**config.mk**
```make
export PLATFORM = ihp-sg13g2
export DESIGN_NAME = deja_glitch_sweep
export DESIGN_NICKNAME = d
export VERILOG_FILES = /design/src/rtl/deja_glitch_sweep.sv
export SDC_FILE = /design/constraint.sdc
export NUM_CORES = 1
export LEC_CHECK = 0
export BUFFER_PORTS_ARGS = -buffer_cell sg13g2_buf_2
export CORE_UTILIZATION = 50
export CTS_BUF_LIST = sg13g2_buf_8
export DETAILED_ROUTE_END_ITERATION = 8
export PLACE_DENSITY = 0.73
export SETUP_SLACK_MARGIN = 0.2
export SLEW_MARGIN = 10
export SYNTH_ARGS = -nofsm -noshare
export SYNTH_HDL_FRONTEND = slang
export SYNTH_SLANG_ARGS = --single-unit
```
**constraint.sdc**
```tcl
create_clock -name clk_i -period 2.42 [get_ports clk_i]
set_clock_uncertainty 0.15 [all_clocks]
set_input_delay 0.363 -clock clk_i [delete_from_list [all_inputs] [get_ports clk_i]]
set_output_delay 0.363 -clock clk_i [all_outputs]
set_load 0.005 [all_outputs]
```
**src/rtl/deja_glitch_sweep.sv**
```systemverilog
// rtl/deja_glitch_sweep.sv - glitch offset sweep sequencer driving a glitch-power register port
//
// Ports:
//   clk_i, rst_i                 clock, synchronous active-high reset
//   start_i, abort_i             begin a sweep from IDLE / cancel an active sweep
//   first_i, last_i, step_i      offset range and increment (step 0 acts as 1)
//   width_i                      glitch width written once per sweep
//   run_len_i, gap_len_i         run-high cycles (0 acts as 1) and idle cycles per attempt
//   m_stb_o, m_we_o, m_adr_o,
//   m_dat_o, m_ack_i             write-only bus master to the glitch-power registers
//   run_o                        glitch-power run strobe
//   busy_o, done_o, err_o        status: active, one-cycle completion pulse, bus timeout
//   cur_o, count_o               current offset, attempts completed (saturating)
//
// Build option: DEJA_SWEEP_TIMEOUT_EN enables the bus-ack timeout (TIMEOUT cycles).

module deja_glitch_sweep #(
  parameter logic [3:0]  ADR_OFS = 4'h0,
  parameter logic [3:0]  ADR_WID = 4'h1,
  parameter int unsigned TIMEOUT = 16
) (
  input  logic       clk_i,
  input  logic       rst_i,
  input  logic       start_i,
  input  logic       abort_i,
  input  logic [7:0] first_i,
  input  logic [7:0] last_i,
  input  logic [7:0] step_i,
  input  logic [7:0] width_i,
  input  logic [7:0] run_len_i,
  input  logic [7:0] gap_len_i,
  output logic       m_stb_o,
  output logic       m_we_o,
  output logic [3:0] m_adr_o,
  output logic [7:0] m_dat_o,
  input  logic       m_ack_i,
  output logic       run_o,
  output logic       busy_o,
  output logic       done_o,
  output logic       err_o,
  output logic [7:0] cur_o,
  output logic [7:0] count_o
);

  typedef enum logic [2:0] {
    IDLE   = 3'd0,
    WR_WID = 3'd1,
    WR_OFS = 3'd2,
    RUN    = 3'd3,
    GAP    = 3'd4,
    NEXT   = 3'd5
  } state_t;

  state_t     state, state_nx;

  logic [7:0] cur_q, count_q, cnt_q;
  logic [7:0] last_q, step_q, width_q, run_len_q, gap_len_q;
  logic       done_q;
  // One dead bus cycle after the width write is acked, so the strobe
  // visibly drops before the offset write begins.
  logic       rest_q;

  logic       stb;
  logic       abort_act;
  logic       timeout_hit;
  logic [7:0] step_eff;
  logic [8:0] next_sum;
  logic       next_end;

  assign stb       = (state == WR_WID) || ((state == WR_OFS) && !rest_q);
  assign abort_act = abort_i && (state != IDLE);
  assign step_eff  = (step_q == 8'd0) ? 8'd1 : step_q;
  // 9-bit sum so a wrap past 255 also ends the sweep.
  assign next_sum  = {1'b0, cur_q} + {1'b0, step_eff};
  assign next_end  = next_sum > {1'b0, last_q};

  always_comb begin
    state_nx = state;
    m_stb_o  = stb;
    m_we_o   = stb;
    m_adr_o  = 4'h0;
    m_dat_o  = 8'h00;
    run_o    = 1'b0;
    case (state)
      IDLE: begin
        if (start_i) state_nx = (first_i > last_i) ? IDLE : WR_WID;
      end
      WR_WID: begin
        m_adr_o = ADR_WID;
        m_dat_o = width_q;
        if (m_ack_i) state_nx = WR_OFS;
      end
      WR_OFS: begin
        m_adr_o = ADR_OFS;
        m_dat_o = cur_q;
        if (stb && m_ack_i) state_nx = RUN;
      end
      RUN: begin
        run_o = 1'b1;
        if (cnt_q == 8'd0) state_nx = (gap_len_q == 8'd0) ? NEXT : GAP;
      end
      GAP: begin
        if (cnt_q == 8'd0) state_nx = NEXT;
      end
      NEXT: begin
        state_nx = next_end ? IDLE : WR_OFS;
      end
      default: state_nx = IDLE;
    endcase
    if (timeout_hit) state_nx = IDLE;
    // Abort wins over whatever the current state was about to complete.
    if (abort_act) state_nx = IDLE;
  end

  always_ff @(posedge clk_i) begin
    if (rst_i) begin
      state     <= IDLE;
      cur_q     <= 8'd0;
      count_q   <= 8'd0;
      cnt_q     <= 8'd0;
      last_q    <= 8'd0;
      step_q    <= 8'd0;
      width_q   <= 8'd0;
      run_len_q <= 8'd0;
      gap_len_q <= 8'd0;
      done_q    <= 1'b0;
      rest_q    <= 1'b0;
    end else begin
      state  <= state_nx;
      done_q <= 1'b0;
      if (abort_act) begin
        rest_q <= 1'b0;
      end else begin
        case (state)
          IDLE: begin
            rest_q <= 1'b0;
            if (start_i) begin
              cur_q     <= first_i;
              count_q   <= 8'd0;
              last_q    <= last_i;
              step_q    <= step_i;
              width_q   <= width_i;
              run_len_q <= run_len_i;
              gap_len_q <= gap_len_i;
              done_q    <= (first_i > last_i);
            end
          end
          WR_WID: begin
            if (m_ack_i) rest_q <= 1'b1;
          end
          WR_OFS: begin
            rest_q <= 1'b0;
            if (stb && m_ack_i)
              cnt_q <= (run_len_q == 8'd0) ? 8'd0 : run_len_q - 8'd1;
          end
          RUN: begin
            if (cnt_q == 8'd0) begin
              if (count_q != 8'hFF) count_q <= count_q + 8'd1;
              cnt_q <= gap_len_q - 8'd1;
            end else begin
              cnt_q <= cnt_q - 8'd1;
            end
          end
          GAP: begin
            cnt_q <= cnt_q - 8'd1;
          end
          NEXT: begin
            if (next_end) done_q <= 1'b1;
            else          cur_q  <= next_sum[7:0];
          end
          default: rest_q <= 1'b0;
        endcase
      end
    end
  end

`ifdef DEJA_SWEEP_TIMEOUT_EN
  logic [15:0] to_cnt;
  logic        err_q;

  assign timeout_hit = stb && !m_ack_i && (to_cnt == 16'(TIMEOUT - 1));

  always_ff @(posedge clk_i) begin
    if (rst_i) begin
      to_cnt <= 16'd0;
      err_q  <= 1'b0;
    end else begin
      if (stb && !m_ack_i && !abort_act && !timeout_hit) to_cnt <= to_cnt + 16'd1;
      else                                               to_cnt <= 16'd0;
      if ((state == IDLE) && start_i)   err_q <= 1'b0;
      else if (timeout_hit && !abort_act) err_q <= 1'b1;
    end
  end

  assign err_o = err_q;
`else
  assign timeout_hit = 1'b0;
  assign err_o       = 1'b0;
`endif

  assign busy_o  = (state != IDLE);
  assign done_o  = done_q;
  assign cur_o   = cur_q;
  assign count_o = count_q;

endmodule

```
==> flow_summary.html, run 1 <==
<table>
<tr><th>Metric</th><th>Value</th></tr>
<tr><th colspan="2">Status</th></tr>
<tr><td>Result of the run</td><td>finished with violations</td></tr>
<tr><td>Violations in the final reports</td><td>max-fanout violations</td></tr>
<tr><th colspan="2">Detailed routing</th></tr>
<tr><td>Routed WL per cell</td><td>22.1 µm</td></tr>
<tr><td>Aggregate routed wire length</td><td>18800 µm</td></tr>
<tr><td>Via-to-Cell Ratio</td><td>5.82</td></tr>
<tr><td>Highest metal used</td><td>Metal5</td></tr>
<tr><td>Via count</td><td>4929</td></tr>
<tr><td>Remaining DRCs</td><td>0</td></tr>
<tr><td>Total routed wire length on the Metal2 layer</td><td>8850 µm</td></tr>
<tr><td>Count of nets left with antenna violations after detail routing</td><td>0</td></tr>
<tr><td>Number of violations reported at the end of detailed-routing iteration 0</td><td>291</td></tr>
<tr><td>1st-pass router iterations</td><td>4</td></tr>
<tr><td>Amount of wire on Metal3 after detailed routing</td><td>8910 µm</td></tr>
<tr><td>Routed Metal4 length</td><td>991 µm</td></tr>
<tr><th colspan="2">CTS</th></tr>
<tr><td>Clk buf depth</td><td>2</td></tr>
<tr><td>Hold buffer count at cts</td><td>0</td></tr>
<tr><td>Max H-tree Level</td><td>4</td></tr>
<tr><td>Clk slew on worst S/H paths</td><td>0.03 ns</td></tr>
<tr><td>CTS buffer count</td><td>17</td></tr>
<tr><td>Sinks on Clock Net</td><td>69</td></tr>
<tr><td>Root Buffer Master</td><td>sg13g2_buf_8</td></tr>
<tr><td>CTS tree</td><td>built</td></tr>
<tr><td>Clock insertion delay at the later pin of the skew report</td><td>0.22 ns</td></tr>
<tr><th colspan="2">Die</th></tr>
<tr><td>Y dimension of the die</td><td>167 µm</td></tr>
<tr><td>Row cnt</td><td>34</td></tr>
<tr><td>Boundary Pins</td><td>87</td></tr>
<tr><td>Die outline area</td><td>27700 µm²</td></tr>
<tr><td>Initial standard-cell utilization of the core</td><td>51.4%</td></tr>
<tr><td>Number of well taps</td><td>0</td></tr>
<tr><td>Core outline area</td><td>16800 µm²</td></tr>
<tr><td>Die X-Extent</td><td>167 µm</td></tr>
<tr><th colspan="2">Power and ir drop</th></tr>
<tr><td>Cell leakage power</td><td>449 nW</td></tr>
<tr><td>Power per standard cell area</td><td>415 nW/µm²</td></tr>
<tr><td>Power Total</td><td>4.33 mW</td></tr>
<tr><td>Worst VDD drop</td><td>6.36 mV</td></tr>
<tr><th colspan="2">STA</th></tr>
<tr><td>Pins over their slew limit</td><td>0</td></tr>
<tr><td>Achievable clock frequency</td><td>440 MHz</td></tr>
<tr><td>Rel. slew slack</td><td>87.4%</td></tr>
<tr><td>Finish-stage setup viols</td><td>0</td></tr>
<tr><td>RSZ-0062 raised after global routing</td><td>yes</td></tr>
<tr><td>Number of max-fanout violations in the final report</td><td>1</td></tr>
<tr><td>Worst setup margin</td><td>0.149 ns</td></tr>
<tr><td>Crit path time final</td><td>2.27 ns</td></tr>
<tr><td>Final period utilization</td><td>93.8%</td></tr>
<tr><td>Actual transition at the worst max-transition pin</td><td>0.316 ns</td></tr>
<tr><td>Final hold violations</td><td>0</td></tr>
<tr><th colspan="2">Critical path</th></tr>
<tr><td>Critical Path Start Type</td><td>flip-flop</td></tr>
<tr><td>Data required time at the worst endpoint</td><td>2.36 ns</td></tr>
<tr><td>Setup CP Type</td><td>reg -&gt; reg</td></tr>
<tr><td>Crit Path Max Fanout</td><td>7</td></tr>
<tr><td>Crit. End Element</td><td>flip-flop</td></tr>
<tr><td>Arrival time of data at the critical path endpoint</td><td>2.21 ns</td></tr>
<tr><th colspan="2">Synth</th></tr>
<tr><td>Cell variety after synth</td><td>38</td></tr>
<tr><td>Post-synthesis sequential area ratio</td><td>39.1%</td></tr>
<tr><td>Area fraction of the dominant cell type after synthesis</td><td>39.1%</td></tr>
<tr><td>Yosys warns</td><td>1</td></tr>
<tr><td>Cell area after synthesis</td><td>8650 µm²</td></tr>
<tr><td>Avg Cell Area, Syn</td><td>13.4 µm²</td></tr>
<tr><td>Largest cells by area after synthesis</td><td>sg13g2_dfrbpq_1, sg13g2_a21oi_1, sg13g2_nand2_1</td></tr>
<tr><td>Most common flop cell mapped by yosys</td><td>sg13g2_dfrbpq_1</td></tr>
<tr><td>Largest area contributor in the synthesized netlist</td><td>sg13g2_dfrbpq_1</td></tr>
<tr><td>Register bit count reported by yosys</td><td>69</td></tr>
<tr><td>Syn Inst Count</td><td>647</td></tr>
<tr><th colspan="2">Global routing</th></tr>
<tr><td>Total congestion overflow</td><td>0</td></tr>
<tr><td>Antenna violations before repair</td><td>0</td></tr>
<tr><td>Global-route wire length before repair</td><td>29700 µm</td></tr>
<tr><td>Number of global-route vias before repair</td><td>4885</td></tr>
<tr><td>Overall routing resource usage</td><td>9.08%</td></tr>
<tr><td>Maximum number of pins on one net before global-route repair</td><td>17</td></tr>
<tr><th colspan="2">Layout</th></tr>
<tr><td>Fill cell count</td><td>920</td></tr>
<tr><td>Share of post-route cells with drive strength above 1</td><td>14.5%</td></tr>
<tr><td>Net count reported at finish</td><td>891</td></tr>
<tr><td>Area growth from synthesis to layout</td><td>20.6%</td></tr>
<tr><td>Non-filler instance count after layout</td><td>847</td></tr>
<tr><td>Antenna Cells</td><td>0</td></tr>
<tr><th colspan="2">Placed design</th></tr>
<tr><td>RePlAce Congestion</td><td>0.554</td></tr>
<tr><td>Setup slack at placement</td><td>-0.0698 ns</td></tr>
<tr><td>Port Buffers</td><td>82</td></tr>
<tr><td>Total placed cells including tap cells</td><td>797</td></tr>
<tr><td>Detail Placement HPWL</td><td>14500 µm</td></tr>
<tr><th colspan="2">Worst hold path</th></tr>
<tr><td>HP Class</td><td>reg -&gt; reg</td></tr>
<tr><th colspan="2">Flow run</th></tr>
<tr><td>Max cap viols</td><td>0</td></tr>
</table>
## worst max-delay path, cell delays in order (launching register included)
cell	delay, ns
sg13g2_dfrbpq_2	0.19
sg13g2_nor4_2	0.21
sg13g2_a21o_2	0.19
sg13g2_o21ai_1	0.08
sg13g2_buf_2	0.12
sg13g2_and3_1	0.09
sg13g2_or4_1	0.22
sg13g2_buf_2	0.10
sg13g2_nand4_1	0.06
sg13g2_o21ai_1	0.07
sg13g2_a221oi_1	0.18
sg13g2_o21ai_1	0.10
sg13g2_buf_4	0.12
sg13g2_a221oi_1	0.15
sg13g2_a221oi_1	0.10
## placed cells by master, fill, tap and decap left out
cell and count:
sg13g2_a21oi_2 4, sg13g2_nor2b_1 26, sg13g2_nor3_2 1, sg13g2_mux2_1 3, sg13g2_tielo 4, sg13g2_inv_1 38
sg13g2_xnor2_1 14, sg13g2_o21ai_1 47, sg13g2_buf_8 18, sg13g2_xor2_1 8, sg13g2_a22oi_1 25, sg13g2_nor3_1 18
sg13g2_nor2_2 1, sg13g2_tiehi 69, sg13g2_dfrbpq_2 4, sg13g2_or3_1 1, sg13g2_buf_1 67, sg13g2_nand4_1 4
sg13g2_or2_1 6, sg13g2_nor4_2 1, sg13g2_and3_1 3, sg13g2_and2_1 16, sg13g2_nand2_2 1, sg13g2_nand2b_1 14
sg13g2_and3_2 1, sg13g2_a21o_1 11, sg13g2_nand3b_1 6, sg13g2_nor4_1 4, sg13g2_buf_2 87, sg13g2_nand2_1 108
sg13g2_buf_4 1, sg13g2_nor2_1 57, sg13g2_a21o_2 2, sg13g2_nand2b_2 2, sg13g2_nand3_1 9, sg13g2_dfrbpq_1 65
sg13g2_a21oi_1 89, sg13g2_or4_1 3, sg13g2_a221oi_1 9
## registers in the layout, indices dropped and copies added (netlist names)
signal and count:
step_q 8, cur_o 8, state 3, rest_q 1
done_o 1, gap_len_q 8, run_len_q 8, width_q 8
last_q 8, cnt_q 8, count_o 8
## layer usage
| layer | vias to the layer above | global-route usage [%] |
|---|---|---|
| Metal5 | - | 0 |
| Metal4 | 2 | 0.360 |
| Metal3 | 166 | 15.3 |
| Metal2 | 2202 | 21.3 |
| Metal1 | 2559 | - |
## logic make-up after synthesis
kind of cell,synth area share (%)
and+or+nand+nor,27.2
AOI/OAI and AO/OA,21.3
buffers and inverters,7.95
DFF,39.1
xor gates and xnor gates,3.69
muxes,0.629
other,0.168
## Yosys cell counts (11+ instances only)
cell type,instances
sg13g2_a21o_1,11
sg13g2_a21oi_1,92
sg13g2_a22oi_1,25
sg13g2_and2_1,16
sg13g2_buf_1,47
sg13g2_dfrbpq_1,69
sg13g2_inv_1,27
sg13g2_nand2_1,108
sg13g2_nand2b_1,15
sg13g2_nor2_1,57
sg13g2_nor2b_1,26
sg13g2_nor3_1,19
sg13g2_o21ai_1,47
sg13g2_xnor2_1,14
## layout make-up
type                            instances  area [µm²]  area share [%]
Inverter                               27         147            1.41
Timing Repair Buffer                  156        1310            12.6
Clock inverter                         11        59.9           0.574
Clock buffer                           17         401            3.84
Sequential cell                        69        3390            32.4
Tie cell                               73         530            5.07
Multi-Input combinational cell        494        4600            44.1
## power breakdown
| part | internal (mW) | switching (mW) |
|---|---|---|
| clock network | 0.524 | 0.339 |
| logic | 0.637 | 0.882 |
| registers | 1.82 | 0.128 |
## metrics by stage
stage | TNS (ns) | hold slack (ns) | cell area (µm²) | util (%)
3_5_place_dp | -0.169 | 0.144 | 9750 | 57.9
4_1_cts | 0 | 0.143 | 10300 | 61.2
2_1_floorplan | 0 | 0.128 | 9170 | -
6_report | 0 | 0.152 | 10400 | 62.0
3_3_place_gp | 0 | 0.139 | 9750 | 57.9
5_1_grt | 0 | 0.145 | 10400 | 62.0
## final timing paths
| kind | slack (ns) | from | end | cells after the start |
|---|---|---|---|---|
| worst max register to register | 0.15 | step_q[4]$_SDFFE_PP0P_ | cur_o[0]$_SDFFE_PP0P_ | 14 |
| worst min register to register | 0.15 | width_q[7]$_SDFFE_PP0P_ | width_q[7]$_SDFFE_PP0P_ | 2 |
| worst max-delay path | 0.15 | step_q[4]$_SDFFE_PP0P_ | cur_o[0]$_SDFFE_PP0P_ | 14 |
| worst min-delay path | 0.15 | width_q[7]$_SDFFE_PP0P_ | width_q[7]$_SDFFE_PP0P_ | 2 |
## what timing repair did
item                                    in CTS  in global routing
resized for setup                            4                 12
endpoints found under the hold margin        0                  0
endpoints found under the setup margin       8                 10
pin swaps                                   14                 20
gates cloned                                 0                  0
setup buffers                               12                 10
Power figures use the tool's default switching activity.
==> inputs of run 2 (changes only) <==
--- a/config.mk
+++ b/config.mk
@@ -6,10 +6,10 @@
 export NUM_CORES = 1
 export LEC_CHECK = 0
 export BUFFER_PORTS_ARGS = -buffer_cell sg13g2_buf_2
-export CORE_UTILIZATION = 50
+export CORE_UTILIZATION = 59
 export CTS_BUF_LIST = sg13g2_buf_8
 export DETAILED_ROUTE_END_ITERATION = 8
-export PLACE_DENSITY = 0.73
+export PLACE_DENSITY = 0.84
 export SETUP_SLACK_MARGIN = 0.2
 export SLEW_MARGIN = 10
 export SYNTH_ARGS = -nofsm -noshare
==> constraint.sdc (replaced) <==
create_clock -name clk_i -period 2.42 [get_ports clk_i]
set_clock_uncertainty 0.15 [all_clocks]
set_input_delay 0.484 -clock clk_i [delete_from_list [all_inputs] [get_ports clk_i]]
set_output_delay 0.484 -clock clk_i [all_outputs]
set_load 0.005 [all_outputs]
==> flow_summary.html, run 2 (synthesized netlist as in run 1, its figures left out) <==
<table>
<tr><th>Metric</th><th>Value</th></tr>
<tr><th colspan="2">CTS</th></tr>
<tr><td>Max H-tree Level</td><td>4</td></tr>
<tr><td>Clk buf depth</td><td>2</td></tr>
<tr><td>Root Buffer Master</td><td>sg13g2_buf_8</td></tr>
<tr><td>Clk slew on worst S/H paths</td><td>0.03 ns</td></tr>
<tr><td>Clock insertion delay at the later pin of the skew report</td><td>0.22 ns</td></tr>
<tr><td>CTS tree</td><td>built</td></tr>
<tr><td>CTS buffer count</td><td>17</td></tr>
<tr><td>Hold buffer count at cts</td><td>0</td></tr>
<tr><td>Sinks on Clock Net</td><td>69</td></tr>
<tr><th colspan="2">Die</th></tr>
<tr><td>Row cnt</td><td>31</td></tr>
<tr><td>Die outline area</td><td>24400 µm²</td></tr>
<tr><td>Core outline area</td><td>14100 µm²</td></tr>
<tr><td>Initial standard-cell utilization of the core</td><td>61.3%</td></tr>
<tr><td>Boundary Pins</td><td>87</td></tr>
<tr><td>Y dimension of the die</td><td>156 µm</td></tr>
<tr><td>Die X-Extent</td><td>156 µm</td></tr>
<tr><td>Number of well taps</td><td>0</td></tr>
<tr><th colspan="2">STA</th></tr>
<tr><td>Actual transition at the worst max-transition pin</td><td>0.367 ns</td></tr>
<tr><td>Number of max-fanout violations in the final report</td><td>1</td></tr>
<tr><td>Rel. slew slack</td><td>85.3%</td></tr>
<tr><td>Achievable clock frequency</td><td>431 MHz</td></tr>
<tr><td>Worst setup margin</td><td>0.102 ns</td></tr>
<tr><td>Worst Hold Margin</td><td>0.152 ns</td></tr>
<tr><td>RSZ-0062 raised after global routing</td><td>yes</td></tr>
<tr><td>Finish-stage setup viols</td><td>0</td></tr>
<tr><td>Crit path time final</td><td>2.32 ns</td></tr>
<tr><td>Final period utilization</td><td>95.8%</td></tr>
<tr><td>Final hold violations</td><td>0</td></tr>
<tr><td>Pins over their slew limit</td><td>0</td></tr>
<tr><th colspan="2">Layout</th></tr>
<tr><td>Commonest non-fill, non-tap cell in the layout</td><td>sg13g2_nand2_1</td></tr>
<tr><td>Antenna Cells</td><td>0</td></tr>
<tr><td>Net count reported at finish</td><td>904</td></tr>
<tr><td>Share of post-route cells with drive strength above 1</td><td>16.2%</td></tr>
<tr><td>Area growth from synthesis to layout</td><td>22.2%</td></tr>
<tr><td>Most frequent cells in the layout</td><td>sg13g2_nand2_1, sg13g2_buf_2, sg13g2_a21oi_1, sg13g2_buf_1, sg13g2_tiehi</td></tr>
<tr><th colspan="2">Power and ir drop</th></tr>
<tr><td>Power per standard cell area</td><td>414 nW/µm²</td></tr>
<tr><td>Net switching share of the total power</td><td>31.5%</td></tr>
<tr><td>Total net switching power</td><td>1.38 mW</td></tr>
<tr><td>Cell leakage power</td><td>281 nW</td></tr>
<tr><td>Sequential fraction of design power</td><td>44.8%</td></tr>
<tr><td>Worst VDD drop</td><td>6.77 mV</td></tr>
<tr><td>Clock share of power</td><td>19.4%</td></tr>
<tr><td>Power Total</td><td>4.38 mW</td></tr>
<tr><td>Combinational cell fraction of total power</td><td>35.7%</td></tr>
<tr><td>Internal Dissipation</td><td>3.00 mW</td></tr>
<tr><th colspan="2">Critical path</th></tr>
<tr><td>Setup CP Type</td><td>reg -&gt; reg</td></tr>
<tr><td>Data required time at the worst endpoint</td><td>2.36 ns</td></tr>
<tr><td>Critical path's slowest cell</td><td>sg13g2_or4_1</td></tr>
<tr><td>Critical Path Start Type</td><td>flip-flop</td></tr>
<tr><td>Crit. End Element</td><td>flip-flop</td></tr>
<tr><td>Cell family contributing the most delay on the critical path</td><td>compound AO/OA/AOI/OAI gates</td></tr>
<tr><td>Largest stage delay, worst path</td><td>0.27 ns</td></tr>
<tr><td>Crit Path Max Fanout</td><td>6</td></tr>
<tr><td>Number of buffers and inverters on the critical path</td><td>5</td></tr>
<tr><td>Arrival time of data at the critical path endpoint</td><td>2.25 ns</td></tr>
<tr><td>Critical-path cell list</td><td>buf_1 -&gt; nand3_1 -&gt; buf_4 -&gt; a21oi_2 -&gt; o21ai_1 -&gt; buf_2 -&gt; buf_1 -&gt; and3_1 -&gt; or4_1 -&gt; a22oi_1 -&gt; o21ai_1 -&gt; a221oi_1 -&gt; o21ai_1 -&gt; buf_2 -&gt; a221oi_1 -&gt; a221oi_1</td></tr>
<tr><th colspan="2">Detailed routing</th></tr>
<tr><td>Aggregate routed wire length</td><td>19300 µm</td></tr>
<tr><td>Count of nets left with antenna violations after detail routing</td><td>0</td></tr>
<tr><td>Via count</td><td>5061</td></tr>
<tr><td>1st-pass router iterations</td><td>5</td></tr>
<tr><td>Number of violations reported at the end of detailed-routing iteration 0</td><td>496</td></tr>
<tr><td>Routed WL per cell</td><td>22.4 µm</td></tr>
<tr><td>Remaining DRCs</td><td>0</td></tr>
<tr><td>Via-to-Cell Ratio</td><td>5.88</td></tr>
<tr><th colspan="2">Placed design</th></tr>
<tr><td>Detail Placement HPWL</td><td>14700 µm</td></tr>
<tr><td>Setup slack at placement</td><td>-0.0212 ns</td></tr>
<tr><td>RePlAce Congestion</td><td>0.531</td></tr>
<tr><td>Port Buffers</td><td>82</td></tr>
<tr><th colspan="2">Global routing</th></tr>
<tr><td>Maximum number of pins on one net before global-route repair</td><td>17</td></tr>
<tr><td>Total congestion overflow</td><td>0</td></tr>
<tr><td>Overall routing resource usage</td><td>10.6%</td></tr>
<tr><td>Number of global-route vias before repair</td><td>4982</td></tr>
<tr><td>Antenna violations before repair</td><td>0</td></tr>
<tr><td>Global-route wire length before repair</td><td>30200 µm</td></tr>
<tr><th colspan="2">Status</th></tr>
<tr><td>Violations in the final reports</td><td>max-fanout violations</td></tr>
<tr><td>Result of the run</td><td>finished with violations</td></tr>
<tr><th colspan="2">Worst hold path</th></tr>
<tr><td>HP Class</td><td>reg -&gt; reg</td></tr>
<tr><th colspan="2">Flow run</th></tr>
<tr><td>Max cap viols</td><td>0</td></tr>
</table>
==> run 2: layer usage <==
layer	up-vias	track usage, %	wire [µm]
Metal1	2584	-	-
Metal2	2242	24.7	8960
Metal3	233	18.0	9030
Metal4	2	0.581	1260
Metal5	-	0	5
==> run 2: area by class of cell <==
class | count | area [µm²]
clock buffers | 17 | 401
clock inverters | 11 | 59.9
fillers | 650 | 3540
inverters | 27 | 147
multi-input cells | 494 | 4640
flip-flops and latches | 69 | 3390
tie cells | 73 | 530
repair buffers | 169 | 1410
==> run 2: path summary, 6_finish.rpt <==
path                                              start                 endpoint  slack (ns)  cells past startpoint
worst min register to register  width_q[2]$_SDFFE_PP0P_  width_q[2]$_SDFFE_PP0P_        0.15                      2
worst max-delay path             step_q[1]$_SDFFE_PP0P_    cur_o[0]$_SDFFE_PP0P_        0.10                     16
worst max register to register   step_q[1]$_SDFFE_PP0P_    cur_o[0]$_SDFFE_PP0P_        0.10                     16
worst min-delay path            width_q[2]$_SDFFE_PP0P_  width_q[2]$_SDFFE_PP0P_        0.15                      2
==> run 2: power groups by stage <==
stage	registers (mW)	logic (mW)	clock network [mW]
2_1_floorplan	1.90	1.11	0
6_report	1.96	1.56	0.851
5_1_grt	1.98	1.72	0.924
3_3_place_gp	1.96	1.34	0
4_1_cts	1.96	1.43	0.864
3_5_place_dp	1.97	1.39	0
==> run 2: per-stage QoR <==
step | cells | TNS (ns) | area [µm²] | utilization [%]
2_1_floorplan | 718 | 0 | 9170 | -
3_3_place_gp | 792 | 0 | 9720 | 68.8
3_5_place_dp | 792 | -0.0320 | 9720 | 68.8
4_1_cts | 840 | 0 | 10300 | 73.2
5_1_grt | 860 | -0.296 | 10600 | 74.9
6_report | 860 | 0 | 10600 | 74.9
==> run 2: repair_timing <==
| action | CTS | global route |
|---|---|---|
| pin swaps | 18 | 24 |
| hold endpoints to repair | 0 | 0 |
| setup endpoints to repair | 8 | 10 |
| setup buffers | 20 | 20 |
| resized for setup | 4 | 23 |
==> run 2: tightest hold or removal path, stage by stage (launching register included) <==
cell and delay (ns):
sg13g2_dfrbpq_1 0.18, sg13g2_nand2_1 0.04, sg13g2_a21oi_1 0.05
